==> config.mk <==
export PLATFORM = asap7
export DESIGN_NAME = fb_swap_scheduler
export DESIGN_NICKNAME = d
export VERILOG_FILES = /design/src/rtl/fb_swap_scheduler.sv
export SDC_FILE = /design/constraint.sdc
export NUM_CORES = 1
export LEC_CHECK = 0
export BUFFER_PORTS_ARGS = -buffer_cell BUFx2_ASAP7_75t_R
export CORE_MARGIN = 0.5
export CORE_UTILIZATION = 45
export CORNER = WC
export DETAILED_ROUTE_END_ITERATION = 6
export HOLD_SLACK_MARGIN = 15.0
export PLACE_DENSITY = 0.81
export RECOVER_POWER = 50
export SLEW_MARGIN = 5
export SYNTH_ARGS = -nofsm -noshare
export SYNTH_HDL_FRONTEND = slang
export SYNTH_SLANG_ARGS = --single-unit
==> constraint.sdc <==
# times in ps, capacitances in fF
create_clock -name aclk -period 470 [get_ports aclk]
set_input_delay 94 -clock aclk [delete_from_list [all_inputs] [get_ports aclk]]
set_output_delay 94 -clock aclk [all_outputs]
set_load 0.5 [all_outputs]
==> src/rtl/fb_swap_scheduler.sv <==
`default_nettype none
//------------------------------------------------------------------------------
// Module      : fb_swap_scheduler
// Description : Double-buffer swap controller. Commits the back buffer through
//               the writer handshake, optionally waits for vsync, then flips.
// Revision    : 1.0 - initial release
//------------------------------------------------------------------------------
module fb_swap_scheduler #(
  parameter int ADDR_WIDTH          = 32,
  parameter int FB_SIZE_IN_PIXEL_LG = 20,
  parameter int SWAP_CNT_WIDTH      = 16
) (
  input  logic                           aclk,
  input  logic                           reset,
  input  logic [ADDR_WIDTH-1:0]          cfg_fb0_addr,
  input  logic [ADDR_WIDTH-1:0]          cfg_fb1_addr,
  input  logic [FB_SIZE_IN_PIXEL_LG-1:0] cfg_fb_size,
  input  logic                           cfg_wait_vsync,
  input  logic                           swap_req,
  input  logic                           vsync,
  output logic                           commit_fb,
  output logic [ADDR_WIDTH-1:0]          fb_addr,
  output logic [FB_SIZE_IN_PIXEL_LG-1:0] fb_size,
  input  logic                           fb_committed,
  output logic [ADDR_WIDTH-1:0]          disp_fb_addr,
  output logic                           disp_fb_update,
  output logic                           back_idx,
  output logic                           swap_busy,
  output logic                           swap_dropped,
  output logic [SWAP_CNT_WIDTH-1:0]      swap_count
);

  localparam logic [2:0] c_ST_IDLE  = 3'd0;
  localparam logic [2:0] c_ST_REQ   = 3'd1;
  localparam logic [2:0] c_ST_WRITE = 3'd2;
  localparam logic [2:0] c_ST_VSYNC = 3'd3;
  localparam logic [2:0] c_ST_FLIP  = 3'd4;

  logic [2:0]                     r_state;
  logic [2:0]                     w_next_state;
  logic                           r_commit_fb;
  logic [ADDR_WIDTH-1:0]          r_fb_addr;
  logic [FB_SIZE_IN_PIXEL_LG-1:0] r_fb_size;
  logic                           r_wait_vsync;
  logic                           r_back_idx;
  logic                           r_disp_fb_update;
  logic                           r_swap_dropped;
  logic                           r_pending;
  logic [SWAP_CNT_WIDTH-1:0]      r_swap_count;

  logic w_start;
  logic w_commit_set;
  logic w_commit_clr;
  logic w_enter_flip;
  logic w_swap_busy;

  // State register
  always_ff @(posedge aclk) begin
    if (reset) begin
      r_state <= c_ST_IDLE;
    end else begin
      r_state <= w_next_state;
    end
  end

  // Next-state logic
  always_comb begin
    w_next_state = r_state;
    case (r_state)
      c_ST_IDLE: begin
        if (swap_req || r_pending) begin
          if (cfg_fb_size == '0) begin
            w_next_state = cfg_wait_vsync ? c_ST_VSYNC : c_ST_FLIP;
          end else begin
            w_next_state = c_ST_REQ;
          end
        end
      end
      c_ST_REQ: begin
        if (!fb_committed) w_next_state = c_ST_WRITE;
      end
      c_ST_WRITE: begin
        if (fb_committed) w_next_state = r_wait_vsync ? c_ST_VSYNC : c_ST_FLIP;
      end
      c_ST_VSYNC: begin
        if (vsync) w_next_state = c_ST_FLIP;
      end
      c_ST_FLIP: begin
        w_next_state = c_ST_IDLE;
      end
      default: begin
        w_next_state = c_ST_IDLE;
      end
    endcase
  end

  // Output / strobe decode
  always_comb begin
    w_start      = (r_state == c_ST_IDLE) && (swap_req || r_pending);
    w_commit_set = w_start && (cfg_fb_size != '0);
    w_commit_clr = (r_state == c_ST_REQ) && !fb_committed;
    // Flip side effects land on the edge entering FLIP, so the update pulse
    // coincides with the FLIP cycle while swap_busy is still high.
    w_enter_flip = (w_next_state == c_ST_FLIP) && (r_state != c_ST_FLIP);
    w_swap_busy  = (r_state != c_ST_IDLE);
  end

  always_ff @(posedge aclk) begin
    if (reset) begin
      r_commit_fb      <= 1'b0;
      r_fb_addr        <= '0;
      r_fb_size        <= '0;
      r_wait_vsync     <= 1'b0;
      r_back_idx       <= 1'b0;
      r_disp_fb_update <= 1'b0;
      r_swap_dropped   <= 1'b0;
      r_pending        <= 1'b0;
      r_swap_count     <= '0;
    end else begin
      r_disp_fb_update <= w_enter_flip;

      if (w_start) begin
        r_fb_size    <= cfg_fb_size;
        r_wait_vsync <= cfg_wait_vsync;
        r_fb_addr    <= r_back_idx ? cfg_fb1_addr : cfg_fb0_addr;
      end

      if (w_commit_set) begin
        r_commit_fb <= 1'b1;
      end else if (w_commit_clr) begin
        r_commit_fb <= 1'b0;
      end

      if (w_enter_flip) begin
        r_back_idx   <= ~r_back_idx;
        r_swap_count <= r_swap_count + 1'b1;
      end

      // A request arriving while a pending one is being launched refills the slot.
      if (r_state == c_ST_IDLE) begin
        if (r_pending) r_pending <= swap_req;
      end else if (swap_req) begin
        r_pending <= 1'b1;
        if (r_pending) r_swap_dropped <= 1'b1;
      end
    end
  end

  assign commit_fb      = r_commit_fb;
  assign fb_addr        = r_fb_addr;
  assign fb_size        = r_fb_size;
  assign disp_fb_addr   = r_back_idx ? cfg_fb0_addr : cfg_fb1_addr;
  assign disp_fb_update = r_disp_fb_update;
  assign back_idx       = r_back_idx;
  assign swap_busy      = w_swap_busy;
  assign swap_dropped   = r_swap_dropped;
  assign swap_count     = r_swap_count;

endmodule
`default_nettype wire

==> asap7_excerpts/config.mk <==
# Some lines of asap7/config.mk
# A value set with ?= is a default, which the design's own settings replace.
export DONT_USE_CELLS          = *x1p*_ASAP7* *xp*_ASAP7*
export DONT_USE_CELLS          += SDF* ICG*
export IO_PLACER_H             ?= M4
export IO_PLACER_V             ?= M5
export MIN_ROUTING_LAYER       ?= M2
export MIN_CLK_ROUTING_LAYER   ?= M4
export MAX_ROUTING_LAYER       ?= M7
==> asap7_excerpts/tech.lef <==
# Some lines of asap7/lef/asap7_tech_1x_201209.lef
LAYER M1
  TYPE ROUTING ;
  DIRECTION VERTICAL ;
  PITCH 0.036 ;
  WIDTH 0.018 ;
END M1
LAYER M2
  TYPE ROUTING ;
  DIRECTION HORIZONTAL ;
  WIDTH 0.018 ;
  PITCH 0.045 0.036 ;
END M2
LAYER M3
  TYPE ROUTING ;
  DIRECTION VERTICAL ;
  PITCH 0.036 ;
  WIDTH 0.018 ;
END M3
LAYER M4
  TYPE ROUTING ;
  DIRECTION HORIZONTAL ;
  PITCH 0.048 ;
  WIDTH 0.024 ;
END M4
LAYER M5
  TYPE ROUTING ;
  DIRECTION VERTICAL ;
  PITCH 0.048 ;
  WIDTH 0.024 ;
END M5
LAYER M6
  TYPE ROUTING ;
  DIRECTION HORIZONTAL ;
  PITCH 0.064 ;
  WIDTH 0.032 ;
END M6
LAYER M7
  TYPE ROUTING ;
  DIRECTION VERTICAL ;
  PITCH 0.064 ;
  WIDTH 0.032 ;
  TYPE ROUTING ;
  DIRECTION VERTICAL ;
END M7
# Some lines of asap7/lef/asap7sc7p5t_28_R_1x_220121a.lef
SITE asap7sc7p5t
  CLASS CORE ;
  SIZE 0.054 BY 0.270 ;
END asap7sc7p5t
==> asap7_excerpts/setRC.tcl <==
# Some lines of asap7/setRC.tcl
# kohm/um and fF/um, for estimates until the routed wires are extracted.
set_layer_rc -layer M2 -resistance 4.62311E-02 -capacitance 1.84542E-01
set_layer_rc -layer M3 -resistance 3.63251E-02 -capacitance 1.53955E-01
set_layer_rc -layer M4 -resistance 2.03083E-02 -capacitance 1.89434E-01
set_layer_rc -layer M5 -resistance 1.93005E-02 -capacitance 1.71593E-01
set_layer_rc -layer M6 -resistance 1.18619E-02 -capacitance 1.76146E-01
set_layer_rc -layer M7 -resistance 1.25311E-02 -capacitance 1.47030E-01
set_wire_rc -signal -resistance 3.23151E-02 -capacitance 1.73323E-01
set_wire_rc -clock -resistance 5.13971E-02 -capacitance 1.44549E-01
==> asap7_excerpts/cells.lib <==
/* Parts of the Liberty data used for synthesis and timing (excerpt, values as in the source).
   Cells: for some kinds of gate, the type with the most total area after synthesis of run 1. Some
   cells of the worst setup path after synthesis of run 1 are included. Delay tables are given for
   some arcs of that path, cut to the rows and columns near its slews and loads. All files have the
   units and conditions of the first. Everything else is left out. */
/* asap7/lib/NLDM/asap7sc7p5t_AO_RVT_SS_nldm_211120.lib.gz */
library (asap7sc7p5t_AO_RVT_SS_nldm_211120) {
  delay_model : table_lookup;
  capacitive_load_unit (1,ff);
  leakage_power_unit : "1pW";
  time_unit : "1ps";
  voltage_unit : "1V";
  input_threshold_pct_fall : 50;
  input_threshold_pct_rise : 50;
  nom_temperature : 100;
  nom_voltage : 0.63;
  output_threshold_pct_fall : 50;
  output_threshold_pct_rise : 50;
  slew_lower_threshold_pct_fall : 10;
  slew_lower_threshold_pct_rise : 10;
  slew_upper_threshold_pct_fall : 90;
  slew_upper_threshold_pct_rise : 90;
  operating_conditions (PVT_0P63V_100C) {
    process : 1;
    temperature : 100;
    voltage : 0.63;
  }
  lu_table_template (delay_template_7x7_x1) {
    variable_1 : input_net_transition;
    variable_2 : total_output_net_capacitance;
  }
  cell (AO21x1_ASAP7_75t_R) {
    area : 0.08748;
    leakage_power () {
      value : 1595.57;
    }
    pin (Y) {
      direction : output;
      function : "(A1 * A2) + (B)";
      max_capacitance : 46.08;
      timing () {
        related_pin : "A2";
        timing_sense : positive_unate;
        timing_type : combinational;
        cell_fall (delay_template_7x7_x1) {
          index_1 ("10, 20, 40, 80");
          index_2 ("0.72, 1.44, 2.88");
          values ( \
            "29.8134, 34.3991, 42.2846", \
            "32.7014, 37.2763, 45.1823", \
            "38.4522, 42.9665, 50.8931", \
            "46.2973, 51.1757, 59.4184" \
          );
        }
      }
    }
    pin (A1) {
      direction : input;
      capacitance : 0.514506;
      rise_capacitance : 0.514506;
      fall_capacitance : 0.50706;
    }
    pin (A2) {
      direction : input;
      capacitance : 0.528252;
      rise_capacitance : 0.528014;
      fall_capacitance : 0.528252;
    }
    pin (B) {
      direction : input;
      capacitance : 0.529141;
      rise_capacitance : 0.525341;
      fall_capacitance : 0.529141;
    }
  }
}
/* asap7/lib/NLDM/asap7sc7p5t_INVBUF_RVT_SS_nldm_220122.lib.gz */
library (asap7sc7p5t_INVBUF_RVT_SS_nldm_211120) {
  lu_table_template (delay_template_7x7_x1) {
    variable_1 : input_net_transition;
    variable_2 : total_output_net_capacitance;
  }
  cell (BUFx6f_ASAP7_75t_R) {
    area : 0.1458;
    pin (Y) {
      direction : output;
      function : "A";
      max_capacitance : 184.32;
      timing () {
        related_pin : "A";
        timing_sense : positive_unate;
        timing_type : combinational;
        cell_fall (delay_template_7x7_x1) {
          index_1 ("10, 20, 40");
          index_2 ("2.88, 5.76, 11.52, 23.04");
          values ( \
            "25.3251, 28.6431, 34.2268, 44.2316", \
            "28.8082, 32.1925, 37.8381, 47.8333", \
            "35.6888, 39.0962, 44.7122, 54.6717" \
          );
        }
      }
    }
    pin (A) {
      direction : input;
      capacitance : 1.11924;
      rise_capacitance : 1.11924;
      fall_capacitance : 1.11802;
    }
  }
}
/* asap7/lib/NLDM/asap7sc7p5t_OA_RVT_SS_nldm_211120.lib.gz */
library (asap7sc7p5t_OA_RVT_SS_nldm_211120) {
  lu_table_template (delay_template_7x7_x1) {
    variable_1 : input_net_transition;
    variable_2 : total_output_net_capacitance;
  }
  cell (OAI21x1_ASAP7_75t_R) {
    area : 0.11664;
    pin (Y) {
      direction : output;
      function : "(!A1 * !A2) + (!B)";
      max_capacitance : 46.08;
      timing () {
        related_pin : "A2";
        timing_sense : negative_unate;
        timing_type : combinational;
        cell_rise (delay_template_7x7_x1) {
          index_1 ("10, 20, 40");
          index_2 ("0.72, 1.44");
          values ( \
            "16.3733, 20.9956", \
            "18.913, 23.5581", \
            "23.016, 28.2691" \
          );
        }
      }
    }
    pin (A1) {
      direction : input;
      capacitance : 1.02824;
      rise_capacitance : 1.02824;
      fall_capacitance : 1.01848;
    }
    pin (A2) {
      direction : input;
      capacitance : 0.874367;
      rise_capacitance : 0.874367;
      fall_capacitance : 0.872499;
    }
    pin (B) {
      direction : input;
      capacitance : 1.16756;
      rise_capacitance : 1.16664;
      fall_capacitance : 1.16756;
    }
  }
}
/* asap7/lib/NLDM/asap7sc7p5t_SEQ_RVT_SS_nldm_220123.lib */
library (asap7sc7p5t_SEQ_RVT_SS_nldm_220123) {
  cell (DFFHQNx1_ASAP7_75t_R) {
    area : 0.2916;
    leakage_power () {
      value : 3148.24;
    }
    pin (QN) {
      direction : output;
      function : "IQN";
      max_capacitance : 46.08;
    }
    pin (CLK) {
      direction : input;
      capacitance : 0.446638;
      rise_capacitance : 0.446567;
      fall_capacitance : 0.446638;
    }
    pin (D) {
      direction : input;
      capacitance : 0.524726;
      rise_capacitance : 0.524726;
      fall_capacitance : 0.518657;
    }
    ff (IQN,IQNN) {
      clocked_on : "CLK";
      next_state : "!D";
    }
  }
}
/* asap7/lib/NLDM/asap7sc7p5t_SIMPLE_RVT_SS_nldm_211120.lib.gz */
library (asap7sc7p5t_SIMPLE_RVT_SS_nldm_211120) {
  lu_table_template (delay_template_7x7_x1) {
    variable_1 : input_net_transition;
    variable_2 : total_output_net_capacitance;
  }
  cell (AND2x2_ASAP7_75t_R) {
    area : 0.08748;
    leakage_power () {
      value : 2258.46;
    }
    pin (Y) {
      direction : output;
      function : "(A * B)";
      max_capacitance : 92.16;
    }
    pin (A) {
      direction : input;
      capacitance : 0.447496;
      rise_capacitance : 0.447496;
      fall_capacitance : 0.437154;
    }
    pin (B) {
      direction : input;
      capacitance : 0.490388;
      rise_capacitance : 0.489888;
      fall_capacitance : 0.490388;
    }
  }
  cell (OR4x1_ASAP7_75t_R) {
    area : 0.10206;
    pin (Y) {
      direction : output;
      function : "(A) + (B) + (C) + (D)";
      max_capacitance : 46.08;
      timing () {
        related_pin : "D";
        timing_sense : positive_unate;
        timing_type : combinational;
        cell_fall (delay_template_7x7_x1) {
          index_1 ("5, 10, 20");
          index_2 ("0.72, 1.44");
          values ( \
            "56.8821, 63.1783", \
            "57.9101, 64.2198", \
            "59.705, 66.0229" \
          );
        }
      }
    }
    pin (A) {
      direction : input;
      capacitance : 0.553988;
      rise_capacitance : 0.553988;
      fall_capacitance : 0.55117;
    }
    pin (B) {
      direction : input;
      capacitance : 0.50988;
      rise_capacitance : 0.503481;
      fall_capacitance : 0.50988;
    }
    pin (C) {
      direction : input;
      capacitance : 0.505853;
      rise_capacitance : 0.497947;
      fall_capacitance : 0.505853;
    }
    pin (D) {
      direction : input;
      capacitance : 0.524946;
      rise_capacitance : 0.515291;
      fall_capacitance : 0.524946;
    }
  }
}
## After elaboration in Yosys (flattened, before gate mapping)

Index checks and enable logic that the tools add are counted.

- Word-level logic and storage cells: 46
- Memories: 0
- ROM bits: 0
- Register bits after elaboration: 77
- Memory bits (writable): 0
- Output and inout bits: 105
- Bits in latches: 0

- Reduce and logical (&&, ||, !) cells: 13
- $lt $le $gt $ge: 0
- Multiplexer cells: 15
- Shift operators: 0
- $mul: 0
- Equal/unequal tests: 5
- Add/subtract/negate cells: 1
- Bitwise operators: 2
- Div/mod/pow operators: 0

Operators with widths:

| operator | count |
|---|---|
| 2-to-1 mux 32 bit | 2 |
| 2-to-1 mux 3 bit | 7 |
| logical NOT 20 bit | 1 |
| nonzero test 20 bit | 1 |
| adder 16 x 1 -> 16 bit (second input constant) | 1 |
| one-hot mux 3 bit (4 select lines) | 1 |
| == test 3 x 2 -> 1 bit (second input constant) | 2 |
| 2-to-1 mux 1 bit | 5 |
| logical AND 1 bit | 4 |
| nonzero test 2 bit | 2 |
| == test 3 x 1 -> 1 bit (second input constant) | 1 |
| == test 3 bit (second input constant) | 1 |
| logical NOT 3 bit | 1 |
| != test 3 bit (second input constant) | 1 |
| AND reduction 3 bit | 1 |
| nonzero test 3 bit | 1 |
| inverter 1 bit | 2 |
| logical NOT 1 bit | 1 |
| logical OR 1 bit | 1 |

## Longest topological paths before layout

Gate-level depths: netlist of run 1.

- Depth after elaboration: 6
- Depth in mapped cells: 8
- Depth with buffers taken out: 6

## Worst setup path before layout of run 1

No wires, ideal clock.

- Kind: input to register
- From: input cfg_fb_size[1]
- To: register r_swap_count[9] (netlist: swap_count[9])
- Path slack: 13.1 ps
- Data required time: 440.9 ps
- Path buffers: 1
- Arrival: 427.8 ps
- Library setup time: 29.1 ps
- Stages: 7
- Path through: OR4x1 -> OR5x1 -> OR3x2 -> AO21x1 -> BUFx6f -> OAI21x1 -> AND3x2

- Word-level cells in the longest chain between the ends: 6

RTL lines:

| what | RTL line | source |
|---|---|---|
| from (decl) | 17 | `input logic [FB_SIZE_IN_PIXEL_LG-1:0] cfg_fb_size,` |
| logical NOT 20 bit | 72 | `if (cfg_fb_size == '0) begin` |
| 2-to-1 mux 3 bit | 72 |  |
| 2-to-1 mux 3 bit | 71 | `if (swap_req \|\| r_pending) begin` |
| one-hot mux 3 bit (4 select lines) | 69 | `case (r_state)` |
| == test 3 bit | 104 | `w_enter_flip = (w_next_state == c_ST_FLIP) && (r_state != c_ST_FLIP);` |
| logical AND 1 bit | 104 |  |
| to (signal assigned) | 136 | `r_swap_count <= r_swap_count + 1'b1;` |
| to (decl) | 49 | `logic [SWAP_CNT_WIDTH-1:0] r_swap_count;` |

No other way between the ends.
A chain may end at the register's enable or synchronous reset.

## Worst setup path in the final report of run 1

- From: register r_back_idx (netlist: back_idx)
- To: output disp_fb_addr[4]

- Word-level cells in the longest chain between the ends: 1

RTL lines:

| what | RTL line | source |
|---|---|---|
| from (decl) | 45 | `logic r_back_idx;` |
| from (signal assigned) | 135 | `r_back_idx <= ~r_back_idx;` |
| 2-to-1 mux 32 bit | 152 | `assign disp_fb_addr = r_back_idx ? cfg_fb0_addr : cfg_fb1_addr;` |
| to (decl) | 25 | `output logic [ADDR_WIDTH-1:0] disp_fb_addr,` |

No other way between the ends.

## Cells and area after synthesis of run 1, for the excerpt's cell types

Instances and area:

| cell type | count | area (µm²) |
|---|---|---|
| DFFHQNx1 | 76 | 22.162 |
| AND2x2 | 74 | 6.474 |
| AO21x1 | 72 | 6.299 |
| OAI21x1 | 9 | 1.050 |
| OR4x1 | 9 | 0.919 |
| BUFx6f | 2 | 0.292 |
| other types (22) | 328 | 26.783 |
| total | 570 | 63.977 |

## Slew, load and delay along the worst setup path after synthesis of run 1

No wires, ideal clock.

- Kind: input to register
- Input arrival: 94.0 ps

Arcs:

| cell type | pins | edges | slew at the input (ps) | fanout | load (fF) | arc delay (ps) | arrival at the output (ps) |
|---|---|---|---|---|---|---|---|
| OR4x1 | D->Y | fall->fall | 0.0 | 1 | 0.47 | 53.7 | 147.7 |
| OR5x1 | E->Y | fall->fall | 19.7 | 2 | 1.49 | 81.1 | 228.8 |
| OR3x2 | A->Y | fall->fall | 34.8 | 7 | 3.66 | 67.1 | 295.9 |
| AO21x1 | A2->Y | fall->fall | 34.7 | 1 | 1.12 | 39.4 | 335.3 |
| BUFx6f | A->Y | fall->fall | 19.7 | 8 | 6.06 | 32.4 | 367.7 |
| OAI21x1 | A2->Y | fall->rise | 17.5 | 1 | 0.54 | 17.1 | 384.8 |
| AND3x2 | C->Y | rise->rise | 32.4 | 1 | 0.52 | 43.0 | 427.8 |

- Arrival: 427.8 ps
- Data required time: 440.9 ps
- Path slack: 13.1 ps

==> results by group, run 1 <==
Timing
  • Worst-Margin Slew: 126 ps
  • Clock Skew: 6.76 ps
  • Peak Freq: around 2200 MHz
  • Setup Total Neg Slack: 0 ps
  • Hold Vio Cnt, Final: 0
  • Crit share post-route: 98.0%
  • Final-report setup violation count: 0
  • Slew headroom: 60.7%
  • Period minus WS final: 460 ps
  • Fin. max-slew vios: 0
  • RSZ-0062 raised after global routing: true

Hold path
  • Worst hold start: reset
  • Hold path cells: 2
  • Hold Crit Endpoint: r_state[0]$_SDFF_PP0_
  • Hold Crit Class: input port to register

Route
  • DRT antenna net count: 0
  • DR WL/cell: 1.56 um
  • Vias/cell: between 6 and 7
  • Starting DRC count in detailed routing: 93
  • Routed WL: 1.25 mm
  • Drt drc: 0
  • DR vias: 4,999
  • First-pass DRT Iterations: 3

Power and ir drop
  • PD cells: 5160 mW/mm2
  • Max VDD drop: 1450 uV
  • LEAKAGE: roughly 0.98 uW

Clock network
  • Cts hold-fix bufs: 0
  • H-tree depth: 3
  • Clock root buffer: BUFx4
  • Clk buf depth: 2
  • Num CTS Buffers: 9
  • Reg clk slew, reported paths: roughly 36 ps
  • Setup repair bufs after CTS: 0
  • Worst-skew pair later-pin latency: 90 ps
  • Clk sink count: 76
  • CTS tree: done

Floorplanning
  • # IOs: just under 200
  • Chip width: 12.9 um
  • Full die area: ~170 um2
  • Core Box Area: 141 um2
  • Die height: 12.9 um
  • Initial Util: 45.3%
  • Rows: 44

Final layout
  • Syn-to-layout area delta: 22.2%
  • Antenna cells: 0
  • Final instance area: 78.2 um2
  • # nets final: 802
  • Ratio of cells with drive above 1 in the final layout: about 54%
  • Non-filler cells, final: 805

Worst setup path
  • Crit start category: register
  • CP max stage cell: DFFHQNx2
  • Crit-path max cell delay: 120 ps
  • Required @ worst endpoint: 376 ps
  • Worst setup path class: register to primary output
  • R2r endpoint: swap_count[10]$_SDFFE_PP0P_
  • Worst Setup End Kind: primary output
  • Cell family with the largest share of critical-path delay: flip-flops
  • CP cell instances: BUFx6f > AND2x2 > AO21x1 > BUFx2
  • Crit Reg-Reg Startpoint: r_state[0]$_SDFF_PP0_
  • Reg2Reg Setup Slack: 23 ps
  • Crit path max fanout: 28
  • R2R depth: 6
  • Buffer and inverter count on the worst path: 2
  • Critical Path AT: 366 ps

Synthesis
  • Syn nets: 660
  • Top post-synthesis cells by count: BUFx2 (85), INVx1 (80), DFFHQNx1 (76)
  • Yosys warns: 1
  • Synth Cell Area: 64.0 um2
  • Top_reg_cell synth: DFFHQNx1
  • Area contributors post-synth: DFFHQNx1 (35%), AND2x2 (10%), AO21x1 (9.8%), BUFx2 (9.7%), OA211x2 (9.7%)
  • Cell taking the most area after synthesis: DFFHQNx1
  • Seq cells post-synth: 76
  • Sequential area share after synthesis: between 30% and 40%
  • Async SR Flop Fraction: 0%
  • Most common cell in the synthesized netlist: BUFx2
  • Syn Area/Cell: 0.112 um2
  • Top-area cell type share of the netlist area: 34.6%
  • Cell variety after synth: 28
  • Post-synthesis cell count: 570

GRT
  • Pin count of the biggest net entering global routing: 44
  • Global-route wire length before repair: 2.01 mm
  • Total global-route track usage: under 10%
  • Number of global-route vias before repair: 4,949
  • Grt total ovfl: 0

Place
  • Routability congestion estimate: 0.569
  • Placed cell count: just under 800
  • Post-DP HPWL: 986 um
  • I/O Buffers: 194
  • Area after DPL: 76.3 um2

Run
  • Max-Cap Viols: 0

Run status
  • Status: finished clean
what timing repair did:
action,4_1_cts,5_1_grt
setup endpoints to repair,32,32
endpoints found under the hold margin,0,0
resized for setup,5,5
layout by cell type, fill, tap and decap left out, types with 3 or more instances in the layout:
cell / instances
AND2x2: 74
AND3x1: 11
AND3x2: 3
AO21x1: 71
AOI21x1: 4
BUFx2: 217
BUFx4: 9
BUFx6f: 4
DFFHQNx1: 75
INVx1: 78
NAND2x1: 54
NOR2x1: 4
OA211x2: 53
OA21x2: 3
OAI21x1: 9
OR2x2: 5
OR3x1: 10
OR4x1: 9
XNOR2x2: 6
sequential cells by signal, indices dropped and copies added (netlist names):
name and flops:
fb_addr 32, fb_size 20, swap_count 16, r_state 3, back_idx 1, commit_fb 1, r_pending 1, r_wait_vsync 1
swap_dropped 1
worst max path at each step:
| stage | from | endpoint | cells past startpoint |
|---|---|---|---|
| 6_report | back_idx$_SDFFE_PP0P_ | disp_fb_addr[4] | 4 |
| 5_1_grt | back_idx$_SDFFE_PP0P_ | disp_fb_addr[4] | 4 |
| 4_1_cts | back_idx$_SDFFE_PP0P_ | disp_fb_addr[4] | 4 |
| 3_5_place_dp | cfg_fb_size[1] | swap_count[10]$_SDFFE_PP0P_ | 7 |
| 3_3_place_gp | cfg_fb_size[1] | swap_count[9]$_SDFFE_PP0P_ | 7 |
| 2_1_floorplan | cfg_fb_size[1] | swap_count[9]$_SDFFE_PP0P_ | 7 |
final cells by class:
class	count	area, um2
clock buffers	15	1.53
clock inverters	1	0.0729
fillers	735	62.9
inverters	80	3.54
multi-input cells	326	31.7
flip-flops and latches	76	22.2
well taps	88	2.57
repair buffers	219	16.6
where the power goes:
part,switching [uW],total [uW],leakage [uW],internal [uW]
logic,50.7,123,0.743,71.7
clock network,48.6,92.6,0.0258,44.0
registers,11.8,188,0.208,175
total,111,403,0.977,291
metal layers:
metal | GRT usage [%] | vias to the layer above | routed length (um)
M2 | 19.4 | 2488 | 474
M7 | 0 | - | 0
M1 | - | 2077 | -
M5 | 3.67 | 0 | 62
M6 | 0 | 0 | 0
M4 | 2.28 | 119 | 100
M3 | 18.9 | 315 | 615
kinds of logic after synthesis:
| family | count (synthesis) | share of synthesized area, % |
|---|---|---|
| AND/OR/NAND/NOR | 174 | 24.5 |
| buffers and inverters | 168 | 15.8 |
| AO/OA/AOI/OAI | 144 | 23.1 |
| flip-flops | 76 | 34.6 |
| XOR/XNOR | 7 | 1.78 |
| adder cells (fa/ha/maj) | 1 | 0.205 |
per-stage QoR:
step           total power, uW  setup slack [ps]  hold slack (ps)  utilization (%)
2_1_floorplan              288              13.1             80.7                -
3_3_place_gp               314             -35.4             84.3             54.1
3_5_place_dp               316             -38.6             85.9             54.1
4_1_cts                    405             -1.03             22.9             55.3
5_1_grt                    417             -5.32             20.0             55.4
6_report                   403              9.60             26.5             55.4
(Power assumes the default switching activity.)
==> run 2, diff against run 1 <==
--- a/config.mk
+++ b/config.mk
@@ -6,12 +6,15 @@
 export NUM_CORES = 1
 export LEC_CHECK = 0
 export BUFFER_PORTS_ARGS = -buffer_cell BUFx2_ASAP7_75t_R
+export CAP_MARGIN = 5
+export CELL_PAD_IN_SITES_DETAIL_PLACEMENT = 0
+export CELL_PAD_IN_SITES_GLOBAL_PLACEMENT = 2
 export CORE_MARGIN = 0.5
-export CORE_UTILIZATION = 45
+export CORE_UTILIZATION = 29
 export CORNER = WC
 export DETAILED_ROUTE_END_ITERATION = 6
 export HOLD_SLACK_MARGIN = 15.0
-export PLACE_DENSITY = 0.81
+export PLACE_DENSITY = 0.87
 export RECOVER_POWER = 50
 export SLEW_MARGIN = 5
 export SYNTH_ARGS = -nofsm -noshare
==> results by group, run 2 (synthesis results as in run 1) <==
Timing
  • Fin. max-slew vios: 0 (unchanged)
  • Worst-Margin Slew: 123 ps (-3.01 ps)
  • Slew headroom: 61.6% (+0.94 points)
  • Final-report setup violation count: 0 (unchanged)
  • Peak Freq: 2180 MHz (+0.54%)
  • Crit share post-route: 97.4% (-0.52 points)
  • Worst hold slack: 46.5 ps (+19.9 ps)
  • Clock Skew: 6.19 ps (-0.569 ps)
  • Period minus WS final: 458 ps (-2.46 ps)
  • Setup Total Neg Slack: 0 ps (unchanged)
  • RSZ-0062 raised after global routing: true
  • Hold Vio Cnt, Final: 0 (unchanged)

Worst setup path
  • Required @ worst endpoint: 376 ps (about the same)
  • Crit start category: register
  • Worst setup path class: register to primary output
  • Cell family with the largest share of critical-path delay: flip-flops
  • Crit path max fanout: 8 (-71%)
  • Worst Setup End Kind: primary output
  • Buffer and inverter count on the worst path: 3 (+1)
  • CP max stage cell: DFFHQNx2
  • CP cell instances: BUFx6f > BUFx6f > AND2x2 > AO21x1 > BUFx2
  • Crit-path max cell delay: 105 ps (-15 ps)
  • Critical Path AT: 364 ps (-2 ps)
  • Most frequent cell on the critical path: BUFx6f

Clock network
  • CTS tree: done
  • Clk buf depth: 2 (unchanged)
  • Clock root buffer: BUFx4
  • Num CTS Buffers: 9 (unchanged)
  • Worst-skew pair later-pin latency: 92 ps (+2 ps)
  • H-tree depth: 3 (unchanged)
  • Clk sink count: 76 (unchanged)
  • Reg clk slew, reported paths: 35 ps (about the same)

Place
  • Routability congestion estimate: 0.537 (-5.5%)
  • Post-DP HPWL: 1.09 mm (+11%)
  • Area after DPL: 77.1 um2 (+1.1%)
  • I/O Buffers: 194 (unchanged)

Route
  • Routed WL: 1.49 mm (+19%)
  • M3 wire len: 679 um (+10%)
  • Drt drc: 0 (unchanged)
  • Wire length on M2: 593 um (+25%)
  • DR WL/cell: 1.79 um (+15%)
  • DR vias: 5,067 (+1.4%)
  • Vias/cell: 6.06 (-2.4%)
  • Routed wl M4: 146 um (+46%)
  • DRT antenna net count: 0 (unchanged)
  • DR top layer: M5
  • Starting DRC count in detailed routing: 67 (-28%)
  • First-pass DRT Iterations: 2 (-1)

Run
  • Max-Cap Viols: 0 (unchanged)

Floorplanning
  • Initial Util: 29.7% (-16 points)
  • Rows: 54 (+23%)
  • Chip width: 15.9 um (+23%)
  • Die height: 15.9 um (+23%)
  • # IOs: 195 (unchanged)
  • Full die area: 251 um2 (+50%)
  • Core Box Area: 216 um2 (+53%)

Final layout
  • Most common cell after layout, fill and taps aside: BUFx2
  • Ratio of cells with drive above 1 in the final layout: 54.5% (+0.56 points)
  • Final instance area: 81.5 um2 (+4.3%)
  • Antenna cells: 0 (unchanged)
  • Max FFs per register: 32 (unchanged)
  • Most frequent cells in the layout: BUFx2 (215), INVx1 (78), DFFHQNx1 (75), AO21x1 (72), AND2x2 (60)
  • Syn-to-layout area delta: 27.5%
  • # nets final: 815 (+1.6%)
  • Layout Utilization: 37.8% (-18 points)

Power and ir drop
  • Clock share of power: 24.3% (+1.3 points)
  • PD cells: 5130 mW/mm2 (-0.45%)
  • Pint: 304 uW (+4.4%)
  • Power Total: 419 uW (+3.8%)
  • Psw: 114 uW (+2.3%)
  • Combinational Power Share: 31.0% (+0.5 points)
  • LEAKAGE: 1.05 uW (+7.5%)
  • Max VDD drop: 1210 uV (-16%)
  • Net Sw Frac: 27.2% (-0.40 points)
  • Sequential share of power: 44.7% (-1.8 points)

GRT
  • Number of global-route vias before repair: 4,771 (-3.6%)
  • Grt total ovfl: 0 (unchanged)
  • Global-route wire length before repair: 2.23 mm (+11%)
  • Pin count of the biggest net entering global routing: 46 (+4.5%)
  • Total global-route track usage: 6.95% (-2.2 points)

Run status
  • Status: finished clean

Hold path
  • Hold Crit Class: input port to register
## run 2: area by class of cell
type,instances,area (um2)
timing repair buffer,232,18.4
fill,1145,134
multi-input combinational,326,32.5
sequential,76,22.2
clock buffer,14,1.72
inverter,80,3.54
tap,108,3.15
## run 2: layer usage
metal / global-route usage, % / vias up
M7: 0 / -
M6: 0 / 0
M5: 2.99 / 0
M4: 3.21 / 113
M3: 12.9 / 293
M2: 15.1 / 2560
M1: - / 2101
## run 2: what timing repair did
item	in CTS	in global routing
endpoints found under the setup margin	31	32
hold buffers	0	1
setup buffers	1	3
gates cloned	0	5
endpoints found under the hold margin	0	1
pin swaps	0	1
gates resized for setup	7	29
## run 2: path summary, 6_finish.rpt
kind	cells past startpoint	endpoint	slack, ps	start
min	3	r_state[0]$_SDFF_PP0_	46	reset
max	5	disp_fb_addr[20]	12	back_idx$_SDFFE_PP0P_
min reg2reg	1	swap_count[14]$_SDFFE_PP0P_	88	swap_count[14]$_SDFFE_PP0P_
max reg2reg	6	swap_count[9]$_SDFFE_PP0P_	24	r_state[0]$_SDFF_PP0_
## run 2: worst reg2reg max path, delay by kind of cell, from the launching register on
| family | cells | stage delay, ps |
|---|---|---|
| AO/OA/AOI/OAI | 2 | 104 |
| flip-flops | 1 | 122 |
| AND/OR/NAND/NOR | 4 | 201 |
## run 2: power by group through the flow
| stage | clock (uW) | combinational (uW) | sequential (uW) |
|---|---|---|---|
| CTS | 104 | 126 | 187 |
| finish | 102 | 130 | 187 |
| global placement | 0 | 125 | 193 |
| detailed placement | 0 | 125 | 193 |
| floorplan | 0 | 96.6 | 192 |
| global route | 110 | 138 | 188 |
## run 2: stage by stage
step | setup WS (ps) | instances
6_report | 12.1 | 836
5_1_grt | -4.10 | 836
4_1_cts | 0.843 | 827
3_5_place_dp | -43.2 | 812
3_3_place_gp | -40.9 | 812
2_1_floorplan | 13.1 | 570
